[config.mk]
export PLATFORM = asap7
export DESIGN_NAME = kernel_launch_seq
export DESIGN_NICKNAME = d
export VERILOG_FILES = /design/src/rtl/e_gpu_conf_pkg.sv /design/src/rtl/obi_single_master.sv /design/src/rtl/kernel_launch_seq.sv
export SDC_FILE = /design/constraint.sdc
export NUM_CORES = 1
export LEC_CHECK = 0
export BUFFER_PORTS_ARGS = -buffer_cell BUFx2_ASAP7_75t_R
export CORE_ASPECT_RATIO = 0.8
export CORE_MARGIN = 2.5
export CORE_UTILIZATION = 52
export CORNER = TC
export DETAILED_ROUTE_END_ITERATION = 10
export GPL_TIMING_DRIVEN = 0
export PLACE_DENSITY = 0.75
export SLEW_MARGIN = 20
export SYNTH_ARGS = -nofsm -noshare
export SYNTH_HDL_FRONTEND = slang
export SYNTH_HIERARCHICAL = 1
export SYNTH_MINIMUM_KEEP_SIZE = 0
export SYNTH_SLANG_ARGS = --single-unit
[constraint.sdc]
# times in ps, capacitances in fF
create_clock -name clk_i -period 340 [get_ports clk_i]
set_input_delay 34 -clock clk_i [delete_from_list [all_inputs] [get_ports clk_i]]
set_output_delay 34 -clock clk_i [all_outputs]
set_load 1 [all_outputs]
[src/rtl/e_gpu_conf_pkg.sv]
// Shared definitions for the e-GPU configuration-port launch sequencer:
// register offsets, FSM state encodings and the write-sequence offset map.
package e_gpu_conf_pkg;

  localparam logic [31:0] OFF_PC     = 32'h0000_000C;
  localparam logic [31:0] OFF_ARG0   = 32'h0000_0010;
  localparam logic [31:0] OFF_ARG1   = 32'h0000_0014;
  localparam logic [31:0] OFF_ARG2   = 32'h0000_0018;
  localparam logic [31:0] OFF_START  = 32'h0000_001C;
  localparam logic [31:0] OFF_STATUS = 32'h0000_0020;

  // Number of writes in one launch: pc, arg0, arg1, arg2, start.
  localparam int NUM_LAUNCH_WR = 5;

  // Launch sequencer states.
  typedef enum logic [2:0] {
    IDLE,
    WR_REQ,
    WR_RSP,
    POLL_WAIT,
    RD_REQ,
    RD_RSP,
    DONE
  } launch_state_e;

  // Single-transaction bus master states.
  typedef enum logic [1:0] {
    OBI_IDLE,
    OBI_REQ,
    OBI_RSP
  } obi_state_e;

  // Register offset for write-sequence slot idx (0..4).
  function automatic logic [31:0] wr_offset(input logic [2:0] idx);
    logic [31:0] off;
    case (idx)
      3'd0:    off = OFF_PC;
      3'd1:    off = OFF_ARG0;
      3'd2:    off = OFF_ARG1;
      3'd3:    off = OFF_ARG2;
      default: off = OFF_START;
    endcase
    return off;
  endfunction

endpackage

[src/rtl/obi_single_master.sv]
// Single-outstanding OBI master. Takes one command, drives req until gnt,
// then waits for the matching rvalid and hands the response back.
//
// Handshakes:
//   cmd_valid_i/cmd_ready_o: the command is consumed on a cycle where both are
//   high. cmd_ready_o is high exactly on the bus gnt cycle, so the caller must
//   hold cmd_valid_i and its payload stable until then. rsp_valid_o is a
//   one-cycle pulse carrying rsp_rdata_o, with no back-pressure.
//   OBI side: req rises the cycle after the command is seen, stays high with
//   stable addr/we/wdata until gnt, and drops in the cycle after gnt. rvalid
//   is only honoured in the cycles after gnt, so it can never be confused
//   with an earlier transaction's response.
module obi_single_master
  import e_gpu_conf_pkg::*;
(
  input  logic        clk_i,
  input  logic        rst_i,
  input  logic        cmd_valid_i,
  output logic        cmd_ready_o,
  input  logic        cmd_we_i,
  input  logic [31:0] cmd_addr_i,
  input  logic [31:0] cmd_wdata_i,
  output logic        rsp_valid_o,
  output logic [31:0] rsp_rdata_o,
  output obi_state_e  state_o,
  output logic        conf_req_o,
  output logic        conf_we_o,
  output logic [3:0]  conf_be_o,
  output logic [31:0] conf_addr_o,
  output logic [31:0] conf_wdata_o,
  input  logic        conf_gnt_i,
  input  logic        conf_rvalid_i,
  input  logic [31:0] conf_rdata_i
);

  obi_state_e  state_q, state_d;
  logic        req_q, req_d;
  logic        we_q, we_d;
  logic [31:0] addr_q, addr_d;
  logic [31:0] wdata_q, wdata_d;

  // State and bus-output registers.
  always_ff @(posedge clk_i) begin
    if (rst_i) begin
      state_q <= OBI_IDLE;
      req_q   <= 1'b0;
      we_q    <= 1'b0;
      addr_q  <= '0;
      wdata_q <= '0;
    end else begin
      state_q <= state_d;
      req_q   <= req_d;
      we_q    <= we_d;
      addr_q  <= addr_d;
      wdata_q <= wdata_d;
    end
  end

  // Next-state and handshake decode.
  always_comb begin
    state_d     = state_q;
    req_d       = req_q;
    we_d        = we_q;
    addr_d      = addr_q;
    wdata_d     = wdata_q;
    cmd_ready_o = 1'b0;
    rsp_valid_o = 1'b0;
    rsp_rdata_o = '0;
    case (state_q)
      OBI_IDLE: begin
        if (cmd_valid_i) begin
          req_d   = 1'b1;
          we_d    = cmd_we_i;
          addr_d  = cmd_addr_i;
          wdata_d = cmd_wdata_i;
          state_d = OBI_REQ;
        end
      end
      OBI_REQ: begin
        if (conf_gnt_i) begin
          cmd_ready_o = 1'b1;
          req_d       = 1'b0;
          state_d     = OBI_RSP;
        end
      end
      OBI_RSP: begin
        if (conf_rvalid_i) begin
          rsp_valid_o = 1'b1;
          rsp_rdata_o = conf_rdata_i;
          state_d     = OBI_IDLE;
        end
      end
      default: state_d = OBI_IDLE;
    endcase
  end

  assign state_o      = state_q;
  assign conf_req_o   = req_q;
  assign conf_we_o    = we_q;
  // Full-word accesses only; byte enables follow req so they idle at zero.
  assign conf_be_o    = {4{req_q}};
  assign conf_addr_o  = addr_q;
  assign conf_wdata_o = wdata_q;

endmodule

[src/rtl/kernel_launch_seq.sv]
// On-chip host sequencer for the e-GPU configuration port. A start pulse
// writes pc, arg0..arg2 and the start register, then polls the status
// register until bit 0 is set (or the poll limit is reached).
module kernel_launch_seq
  import e_gpu_conf_pkg::*;
#(
  parameter logic [31:0] CONF_BASE    = 32'h0000_0000,
  parameter int unsigned POLL_GAP     = 16,
  parameter int unsigned POLL_TIMEOUT = 0
) (
  input  logic        clk_i,
  input  logic        rst_i,
  input  logic        start_i,
  input  logic [31:0] pc_i,
  input  logic [31:0] arg0_i,
  input  logic [31:0] arg1_i,
  input  logic [31:0] arg2_i,
  output logic        busy_o,
  output logic        done_o,
  output logic        timeout_o,
  output logic        conf_req_o,
  output logic        conf_we_o,
  output logic [3:0]  conf_be_o,
  output logic [31:0] conf_addr_o,
  output logic [31:0] conf_wdata_o,
  input  logic        conf_gnt_i,
  input  logic        conf_rvalid_i,
  input  logic [31:0] conf_rdata_i
);

  launch_state_e    state_q, state_d;
  logic [2:0]       wr_idx_q, wr_idx_d;
  logic [31:0]      gap_cnt_q, gap_cnt_d;
  logic [31:0]      poll_cnt_q, poll_cnt_d;
  logic             timeout_q, timeout_d;
  logic [3:0][31:0] shadow_q, shadow_d;

  logic             cmd_valid;
  logic             cmd_ready;
  logic             cmd_we;
  logic [31:0]      cmd_addr;
  logic [31:0]      cmd_wdata;
  logic             rsp_valid;
  logic [31:0]      rsp_rdata;
  logic [31:0]      poll_inc;
  obi_state_e       obi_state;

  // Only the completion flag of the status word matters; the rest, and the
  // bus master's state, are kept visible for debug only.
  logic             unused_dbg;
  assign unused_dbg = ^{rsp_rdata[31:1], obi_state};

  // Sequencer registers.
  always_ff @(posedge clk_i) begin
    if (rst_i) begin
      state_q    <= IDLE;
      wr_idx_q   <= '0;
      gap_cnt_q  <= '0;
      poll_cnt_q <= '0;
      timeout_q  <= 1'b0;
      shadow_q   <= '0;
    end else begin
      state_q    <= state_d;
      wr_idx_q   <= wr_idx_d;
      gap_cnt_q  <= gap_cnt_d;
      poll_cnt_q <= poll_cnt_d;
      timeout_q  <= timeout_d;
      shadow_q   <= shadow_d;
    end
  end

  // Saturating poll counter increment.
  assign poll_inc = (poll_cnt_q == 32'hFFFF_FFFF) ? poll_cnt_q : poll_cnt_q + 32'd1;

  // Launch sequencing: writes, poll gap, status reads, completion.
  always_comb begin
    state_d    = state_q;
    wr_idx_d   = wr_idx_q;
    gap_cnt_d  = gap_cnt_q;
    poll_cnt_d = poll_cnt_q;
    timeout_d  = timeout_q;
    shadow_d   = shadow_q;
    cmd_valid  = 1'b0;
    cmd_we     = 1'b0;
    cmd_addr   = '0;
    cmd_wdata  = '0;
    case (state_q)
      IDLE: begin
        if (start_i) begin
          shadow_d   = {arg2_i, arg1_i, arg0_i, pc_i};
          wr_idx_d   = '0;
          poll_cnt_d = '0;
          timeout_d  = 1'b0;
          state_d    = WR_REQ;
        end
      end
      WR_REQ: begin
        cmd_valid = 1'b1;
        cmd_we    = 1'b1;
        cmd_addr  = CONF_BASE + wr_offset(wr_idx_q);
        cmd_wdata = (wr_idx_q == 3'(NUM_LAUNCH_WR - 1)) ? 32'h1 : shadow_q[wr_idx_q[1:0]];
        if (cmd_ready) state_d = WR_RSP;
      end
      WR_RSP: begin
        if (rsp_valid) begin
          if (wr_idx_q == 3'(NUM_LAUNCH_WR - 1)) begin
            gap_cnt_d = 32'(POLL_GAP);
            state_d   = POLL_WAIT;
          end else begin
            wr_idx_d = wr_idx_q + 3'd1;
            state_d  = WR_REQ;
          end
        end
      end
      POLL_WAIT: begin
        if (gap_cnt_q == '0) state_d = RD_REQ;
        else                 gap_cnt_d = gap_cnt_q - 32'd1;
      end
      RD_REQ: begin
        cmd_valid = 1'b1;
        cmd_addr  = CONF_BASE + OFF_STATUS;
        if (cmd_ready) state_d = RD_RSP;
      end
      RD_RSP: begin
        if (rsp_valid) begin
          poll_cnt_d = poll_inc;
          if (rsp_rdata[0]) begin
            state_d = DONE;
          end else if ((POLL_TIMEOUT != 0) && (poll_inc == 32'(POLL_TIMEOUT))) begin
            timeout_d = 1'b1;
            state_d   = DONE;
          end else begin
            gap_cnt_d = 32'(POLL_GAP);
            state_d   = POLL_WAIT;
          end
        end
      end
      DONE:    state_d = IDLE;
      default: state_d = IDLE;
    endcase
  end

  assign busy_o    = (state_q != IDLE) && (state_q != DONE);
  assign done_o    = (state_q == DONE);
  assign timeout_o = timeout_q;

  obi_single_master u_obi (
    .clk_i         (clk_i),
    .rst_i         (rst_i),
    .cmd_valid_i   (cmd_valid),
    .cmd_ready_o   (cmd_ready),
    .cmd_we_i      (cmd_we),
    .cmd_addr_i    (cmd_addr),
    .cmd_wdata_i   (cmd_wdata),
    .rsp_valid_o   (rsp_valid),
    .rsp_rdata_o   (rsp_rdata),
    .state_o       (obi_state),
    .conf_req_o    (conf_req_o),
    .conf_we_o     (conf_we_o),
    .conf_be_o     (conf_be_o),
    .conf_addr_o   (conf_addr_o),
    .conf_wdata_o  (conf_wdata_o),
    .conf_gnt_i    (conf_gnt_i),
    .conf_rvalid_i (conf_rvalid_i),
    .conf_rdata_i  (conf_rdata_i)
  );

endmodule
==> results of run 1 <==
-- placed cells by master, fill, tap and decap left out, types with 8 or more instances in the layout --
cell      count
BUFx2       630
OA211x2     266
DFFHQNx1    231
NAND2x1     204
INVx1       155
OR2x2        69
OA21x2       44
AND3x1       33
TIELOx1      29
AO21x1       27
BUFx8        26
BUFx3        25
AND4x1       20
AND2x2       19
NOR2x1       13
OAI21x1      11
AO32x1        8
-- layer usage --
metal,up-vias,GRT usage
M1,5510,-
M2,7444,0.228
M3,1097,0.195
M4,225,0.0349
M5,6,0.0297
M6,0,0
M7,-,0
-- sequential cells by signal, indices dropped and copies added (netlist names) --
register,cells
shadow_q,128
u_obi/conf_req_o,1
u_obi/conf_addr_o,32
wr_idx_q,3
u_obi/conf_wdata_o,32
u_obi/conf_we_o,1
state_q,3
gap_cnt_q,32
u_obi/state_o,2
-- timing repair --
action                                  in CTS  in global routing
setup buffers                                7                  9
gates cloned                                 0                  2
hold buffers                               292                 36
endpoints found under the hold margin      136                 36
endpoints found under the setup margin      21                 26
gates resized for setup                      1                  4
pin swaps                                    1                  1
-- tightest hold or removal path, delay by kind of cell --
family	cells	cell delay, ps
simple gates	1	18
compound gates	1	22
buf+inv	2	32
-- path summary, 6_finish.rpt --
kind                  from             to
max reg2reg  gap_cnt_q[10]  gap_cnt_q[31]
max          gap_cnt_q[10]  gap_cnt_q[31]
min reg2reg   gap_cnt_q[1]   gap_cnt_q[1]
min              arg2_i[0]   shadow_q[96]
-- power breakdown --
group | leakage, nW | total, mW | internal (mW) | switching, mW
clock network | 9.12 | 0.665 | 0.376 | 0.289
logic | 148 | 1.84 | 0.975 | 0.863
registers | 52.7 | 1.43 | 1.27 | 0.157
total | 210 | 3.94 | 2.63 | 1.31
-- stage by stage --
step	cells	area, um^2	utilization	setup TNS (ps)
floorplan	1291	165	-	0
global placement	1612	183	0.592	-184
detailed placement	1612	183	0.592	-255
CTS	1956	212	0.685	0
global route	2003	216	0.697	-5.68
finish	2003	216	0.697	0
-- area by class of cell --
type,instances,area share
multi-input cells,761,0.365
tie cells,29,0.00588
flip-flops and latches,234,0.317
clock buffers,45,0.0318
repair buffers,551,0.188
plain buffers,110,0.0452
inverters,157,0.0320
well taps,116,0.0157
==> impl_metrics.yaml, run 1 <==
synth:
  synth.cell_area_um2: 164
  ys_warn_count: 33
  syn_area_per_cell_um2: 0.129
  syn_inst: 1263
power_and_ir_drop:
  power.density_mw_per_mm2: 18200
  peakVddDrop_uv: 7050
  leakagePower_nw: 210
  p_total_mw: 3.94
route:
  wl_m3_mm: 2.13
  routed_wl_mm: 4.64
  route.m4.wl_um: 589
  route.top_layer_used: "M6"
  drtPass1Iterations: 4
  wl_m2_mm: 1.66
  post_drt_wl_per_cell_um: 2.32
  vias_per_cell: 7.13
  drt_iter0_drc: 310
  drcViolationCount: 0
  vias: 14300
  antenna_left: 0
timing:
  slew_headroom: 0.709
  layout_setup_ws_ps: 3.56
  max_freq_mhz: 2970
  fin_skew_ps: 7.54
  setup_viol: 0
  period_share: 0.990
  fin_crit_ps: 336
  slew_violations: 0
  rsz0062_at_grt: "yes"
  fin_hold_ws_ps: 6.75
  final-hold-violation-count: 0
  worstMarginPinSlew_ps: 93.2
clock_tree:
  cts.sinks: 234
  clkLatencyLatePin_ps: 102
  clk_pin_slew_ps: 17
  htree_levels: 1
  clockRootBuffer: "BUFx4"
  cts_tree: "done"
  numCtsBuffers: 28
  cts_buffer_depth: 3
global_route:
  grt_pass1_wl_mm: 6.73
  overflow: 0
  grt_start_max_net_pins: 14
  first_global_vias: 12600
  grt_usage: 0.100
floorplan:
  core_um2: 310
  die_x_um: 24.8
  io_pins: 238
  die_h_um: 20.9
  dieArea_um2: 518
  initial_core_util: 0.528
  rows: 58
min_path:
  whs_path_depth: 4
  hold_class: "in2reg"
placed_design:
  gp_congestion: 0.569
  portBuffers: 205
  dpl_worst_slack_ps: -21.4
  dp_hpwl_mm: 3.28
worst_setup_path:
  crit_path_start_kind: "flip-flop"
  path_class: "reg2reg"
  reg2reg_depth: 8
  reg2reg_slack_ps: 4
  cp_data_arrival_time_ps: 422
  cp_slowest_cell: "DFFHQNx2"
  cpPeakStageDelay_ps: 71
  path_buf_inv: 2
  cp_top_family: "simple AND/OR/NAND/NOR gates"
  crit_chain: "AND5x2, AND5x2, AND4x2, NOR2x2, BUFx6f, BUFx6f, OAI21x1, AND3x2"
  end_kind: "flip-flop"
  required_ps: 426
  cp.depth: 8
  crit_fanout: 6
cells_and_area:
  antenna_cells: 0
  syn_to_final_growth_pct: 31.9
  fillers: 1586
  drive_gt1_frac: 0.597
  ff_latch_area_um2: 68.3
  multiInputGateArea_um2: 78.7
  nNetsFinal: 2037
run:
  max_cap_viol_count: 0
status:
  outcome: "completed"
Note: power is estimated with default switching activity, not from simulation.
==> run 2: changes to the inputs <==
--- a/config.mk
+++ b/config.mk
@@ -6,13 +6,15 @@
 export NUM_CORES = 1
 export LEC_CHECK = 0
 export BUFFER_PORTS_ARGS = -buffer_cell BUFx2_ASAP7_75t_R
+export CELL_PAD_IN_SITES_DETAIL_PLACEMENT = 0
+export CELL_PAD_IN_SITES_GLOBAL_PLACEMENT = 1
 export CORE_ASPECT_RATIO = 0.8
 export CORE_MARGIN = 2.5
-export CORE_UTILIZATION = 52
+export CORE_UTILIZATION = 40
 export CORNER = TC
 export DETAILED_ROUTE_END_ITERATION = 10
 export GPL_TIMING_DRIVEN = 0
-export PLACE_DENSITY = 0.75
+export PLACE_DENSITY = 0.74
 export SLEW_MARGIN = 20
 export SYNTH_ARGS = -nofsm -noshare
 export SYNTH_HDL_FRONTEND = slang
==> impl_metrics.yaml, run 2 (synthesis results as in run 1) <==
cells_and_area:
  nNetsFinal: 1811
  antenna_cells: 0
  drive_gt1_frac: 0.541
  layout_commonest_cell: "BUFx2"
  syn_to_final_growth_pct: 21.8
  final_cell_mix: "BUFx2 (416), OA211x2 (266), DFFHQNx1 (230)"
  largest_register: "shadow_q"
  largest_reg_flops: 128
  fillers: 2171
  final_core_util: 0.496
route:
  wl_m2_mm: 1.84
  drcViolationCount: 0
  antenna_left: 0
  route.m4.wl_um: 488
  vias: 12800
  post_drt_wl_per_cell_um: 2.52
  vias_per_cell: 7.16
  drtPass1Iterations: 4
  routed_wl_mm: 4.50
  drt_iter0_drc: 321
  wl_m3_mm: 1.95
floorplan:
  rows: 66
  core_um2: 401
  io_pins: 238
  die_x_um: 27.6
  die_h_um: 23.1
  dieArea_um2: 637
  initial_core_util: 0.408
timing:
  fin_crit_ps: 337
  setup_viol: 0
  layout_setup_ws_ps: 2.66
  period_share: 0.992
  slew_headroom: 0.678
  slew_violations: 0
  final-hold-violation-count: 0
  max_freq_mhz: 2960
  rsz0062_at_grt: "yes"
  fin_hold_ws_ps: 2.03
  fin_skew_ps: 9.62
  worstMarginPinSlew_ps: 103
power_and_ir_drop:
  power.density_mw_per_mm2: 18800
  leakagePower_nw: 192
  p_total_mw: 3.75
  peakVddDrop_uv: 4940
clock_tree:
  cts.sinks: 234
  clkLatencyLatePin_ps: 86
  cts_tree: "done"
  cts_buffer_depth: 3
  clockRootBuffer: "BUFx8"
  numCtsBuffers: 15
  htree_levels: 1
  clk_pin_slew_ps: 21
placed_design:
  dpl_worst_slack_ps: -20.4
  portBuffers: 205
  dp_hpwl_mm: 3.43
  gp_congestion: 0.554
worst_setup_path:
  endpoint: "gap_cnt_q[31]"
  cp_slowest_cell: "DFFHQNx2"
  crit_path_start_kind: "flip-flop"
  reg2reg_depth: 7
  rr_endpoint: "gap_cnt_q[31]"
  cp-startpoint: "gap_cnt_q[10]"
  cp_common_cell: "AND5x2"
  required_ps: 407
  crit_chain: "AND5x2, AND5x2, AND4x2, NOR2x2, BUFx6f, OAI21x1, AND3x2"
  regToRegStartpoint: "gap_cnt_q[10]"
  path_class: "reg2reg"
  reg2reg_slack_ps: 3
  end_kind: "flip-flop"
  crit_fanout: 10
  cpPeakStageDelay_ps: 70
  cp_data_arrival_time_ps: 404
global_route:
  grt_pass1_wl_mm: 6.60
  grt_usage: 0.0815
  grt_start_max_net_pins: 24
  first_global_vias: 11600
  overflow: 0
run:
  max_cap_viol_count: 0
status:
  outcome: "completed"
min_path:
  hold_class: "in2reg"
run 2: changes by cell type in the layout (fill, tap and decap cells not counted), moves of 2 or more:
cell / delta
BUFx10: -2
BUFx16f: +12
BUFx2: -214
BUFx4: -4
BUFx4f: -2
BUFx6f: -2
BUFx8: -23
INVx3: +2
run 2: metal layers:
| metal | part of all wire | vias to the layer above | track usage |
|---|---|---|---|
| M4 | 0.11 | 156 | 0.0320 |
| M3 | 0.43 | 714 | 0.149 |
| M2 | 0.41 | 6874 | 0.193 |
| M1 | - | 5050 | - |
| M5 | 0.050 | 0 | 0.0237 |
| M6 | 0 | 0 | 0 |
| M7 | 0 | - | 0 |
run 2: how the worst min path moves through the flow:
stage | end | cells past startpoint | startpoint
final | shadow_q[29] | 3 | pc_i[29]
after global routing | shadow_q[27] | 3 | pc_i[27]
after CTS | shadow_q[26] | 3 | pc_i[26]
after detailed placement | gap_cnt_q[1] | 1 | gap_cnt_q[1]
after global placement | gap_cnt_q[1] | 1 | gap_cnt_q[1]
after floorplan | gap_cnt_q[7] | 2 | rst_i
run 2: cell type report:
type | instances | area [um^2] | area share
inverters | 157 | 6.90 | 0.0346
plain buffers | 110 | 9.75 | 0.0490
clock inverters | 3 | 0.496 | 0.00249
well taps | 132 | 3.85 | 0.0193
repair buffers | 338 | 24.9 | 0.125
multi-input cells | 761 | 78.7 | 0.395
clock buffers | 22 | 5.02 | 0.0252
tie cells | 29 | 1.27 | 0.00637
flip-flops and latches | 234 | 68.3 | 0.343
run 2: through the flow:
| step | setup TNS (ps) | area (um^2) | cells |
|---|---|---|---|
| global route | -2.92 | 199 | 1786 |
| detailed placement | -237 | 184 | 1628 |
| CTS | 0 | 198 | 1766 |
| finish | 0 | 199 | 1786 |
| floorplan | 0 | 165 | 1291 |
| global placement | -236 | 184 | 1628 |
run 2: power breakdown:
part           internal (mW)  total (mW)  switching, mW
Sequential              1.27        1.43          0.153
Combinational          0.892        1.72          0.832
Clock                  0.307       0.602          0.295
Total                   2.47        3.75           1.28
run 2: critical path: cells and delay by family (launching register included):
kind | cells | cell delay (ps)
AO/OA/AOI/OAI | 1 | 11
flip-flops | 1 | 70
buffers and inverters | 1 | 33
AND/OR/NAND/NOR | 5 | 199
run 2: timing repair:
| action | 4_1_cts | 5_1_grt |
|---|---|---|
| hold endpoints to repair | 68 | 13 |
| gates cloned | 0 | 0 |
| pin swaps | 1 | 0 |
| resized for setup | 3 | 2 |
| hold buffers | 105 | 13 |
| setup buffers | 8 | 7 |
| setup endpoints to repair | 20 | 8 |
==> run 3: changes to the inputs <==
--- a/config.mk
+++ b/config.mk
@@ -10,14 +10,13 @@
 export CELL_PAD_IN_SITES_GLOBAL_PLACEMENT = 1
 export CORE_ASPECT_RATIO = 0.8
 export CORE_MARGIN = 2.5
-export CORE_UTILIZATION = 40
+export CORE_UTILIZATION = 39
 export CORNER = TC
 export DETAILED_ROUTE_END_ITERATION = 10
 export GPL_TIMING_DRIVEN = 0
 export PLACE_DENSITY = 0.74
+export SKIP_CTS_REPAIR_TIMING = 1
 export SLEW_MARGIN = 20
 export SYNTH_ARGS = -nofsm -noshare
 export SYNTH_HDL_FRONTEND = slang
-export SYNTH_HIERARCHICAL = 1
-export SYNTH_MINIMUM_KEEP_SIZE = 0
 export SYNTH_SLANG_ARGS = --single-unit
==> impl_metrics.yaml, run 3 <==
clock_tree:
  clk_pin_slew_ps: 17
  clkLatencyLatePin_ps: 80
  htree_levels: 1
  clockRootBuffer: "BUFx8"
  cts_buffer_depth: 3
  cts.sinks: 206
  numCtsBuffers: 13
  cts_tree: "done"
synth:
  syn_area_per_cell_um2: 0.126
  ys_warn_count: 1
  synth.distinct_cells: 36
  synth.cell_area_um2: 148
  seq_area_frac_synth: 0.405
  yosys.area.top_type_share: 0.405
  yosysMostFrequentCell: "DFFHQNx1"
  syn_inst: 1176
  yosysTopAreaCell: "DFFHQNx1"
  synth_top_flop_cell: "DFFHQNx1"
  synth_common_cells: "DFFHQNx1 (206), OA211x2 (193), NAND2x1 (144), INVx1 (124), BUFx2 (121)"
  async_reset_ff_frac: 0
  synthTopCellsByArea: "DFFHQNx1 (41%), OA211x2 (15%), NAND2x1 (8.5%), BUFx2 (6.0%), OA21x2 (5.3%)"
  ys_seq_elements: 206
floorplan:
  dieArea_um2: 601
  die_h_um: 22.4
  io_pins: 238
  core_um2: 369
  initial_core_util: 0.401
  rows: 63
  die_x_um: 26.8
cells_and_area:
  syn_to_final_growth_pct: 21.0
  drive_gt1_frac: 0.536
  ff_latch_area_um2: 60.1
  fillers: 1955
  antenna_cells: 0
  nNetsFinal: 1663
  largest_reg_flops: 128
  finalNonFillerCells: 1630
  final_cell_mix: "BUFx2 (388), DFFHQNx1 (205), OA211x2 (193)"
  largest_register: "shadow_q"
  multiInputGateArea_um2: 73.3
  layout_commonest_cell: "BUFx2"
  finalInstanceArea_um2: 179
status:
  outcome: "completed"
worst_setup_path:
  crit_chain: "BUFx2, INVx1, OR4x2, BUFx3, BUFx2, OR2x2, OA211x2"
  cp_data_arrival_time_ps: 405
  crit_fanout: 10
  required_ps: 414
  cp_common_cell: "BUFx2"
  reg2reg_depth: 7
  cp_slowest_cell: "OR4x2"
  cpPeakStageDelay_ps: 60
  crit_path_start_kind: "flip-flop"
  path_class: "reg2reg"
  end_kind: "flip-flop"
placed_design:
  placed_area_um2: 166
  dp_hpwl_mm: 3.31
  gp_congestion: 0.563
  portBuffers: 176
  post-place-cells: 1506
timing:
  fin_hold_ws_ps: 2.66
  rsz0062_at_grt: "no"
  period_share: 0.976
  slew_headroom: 0.744
  max_freq_mhz: 3010
  worstMarginPinSlew_ps: 82.0
  setup_viol: 0
  slew_violations: 0
  fin_crit_ps: 332
  fin_skew_ps: 6.41
  final-hold-violation-count: 0
route:
  routed_wl_mm: 4.30
  drt_iter0_drc: 253
  antenna_left: 0
  drcViolationCount: 0
  drtPass1Iterations: 4
  vias: 12000
  vias_per_cell: 7.37
  post_drt_wl_per_cell_um: 2.64
power_and_ir_drop:
  peakVddDrop_uv: 6060
  power.density_mw_per_mm2: 15700
  leakagePower_nw: 177
min_path:
  hold_class: "in2reg"
  whs_path_depth: 4
global_route:
  first_global_vias: 10000
  grt_pass1_wl_mm: 6.11
  grt_start_max_net_pins: 27
  grt_usage: 0.0808
  overflow: 0
run:
  max_cap_viol_count: 0
==> run 3: logic make-up (layout without fill, tap and decap cells) <==
family / count (synthesis) / in the layout / synth area share
and+or+nand+nor: 367 / 367 / 0.225
AOI/OAI and AO/OA: 349 / 349 / 0.264
buffers and inverters: 248 / 548 / 0.0995
DFF: 206 / 206 / 0.405
xor gates and xnor gates: 5 / 5 / 0.00541
other: 1 / 29 / 0.000295
==> run 3: final timing paths <==
kind,startpoint,end,slack [ps]
worst max register to register,state_q[2],shadow_q[81],8
worst min-delay path,conf_rvalid_i,u_obi.state_o[1],3
worst min register to register,gap_cnt_q[31],gap_cnt_q[31],59
worst max-delay path,state_q[2],shadow_q[81],8
==> run 3: layout make-up <==
type	count	area share
well taps	126	0.0205
repair buffers	279	0.114
multi-input cells	721	0.409
plain buffers	124	0.0522
clock buffers	17	0.0280
tie cells	29	0.00708
inverters	124	0.0303
flip-flops and latches	206	0.335
clock inverters	4	0.00342
==> run 3: stage by stage <==
stage | setup slack, ps | util | TNS, ps | total power [mW]
floorplan | 21.5 | - | 0 | 2.01
global placement | -2.23 | 0.449 | -8.43 | 2.22
detailed placement | -1.27 | 0.449 | -3.08 | 2.22
CTS | -0.771 | 0.464 | -1.06 | 2.80
global route | 0.372 | 0.485 | 0 | 2.90
finish | 8.11 | 0.485 | 0 | 2.81
==> run 3: where the power goes <==
group	switching, mW	total (mW)	internal (mW)
Sequential	0.104	1.14	1.03
Clock	0.269	0.594	0.324
Combinational	0.551	1.08	0.531
==> run 3: worst max-delay path, delay by kind of cell, from the launching register on <==
family,cells,cell delay (ps)
compound gates,1,34
buf+inv,4,140
flops,1,51
simple gates,2,92
==> run 3: per-layer routing <==
layer | global-route usage | vias to the layer above | routed length [um]
M5 | 0.0303 | 2 | 230
M7 | 0 | - | 0
M4 | 0.0351 | 142 | 536
M1 | - | 4597 | -
M3 | 0.130 | 789 | 1710
M2 | 0.203 | 6475 | 1820
M6 | 0 | 0 | 0
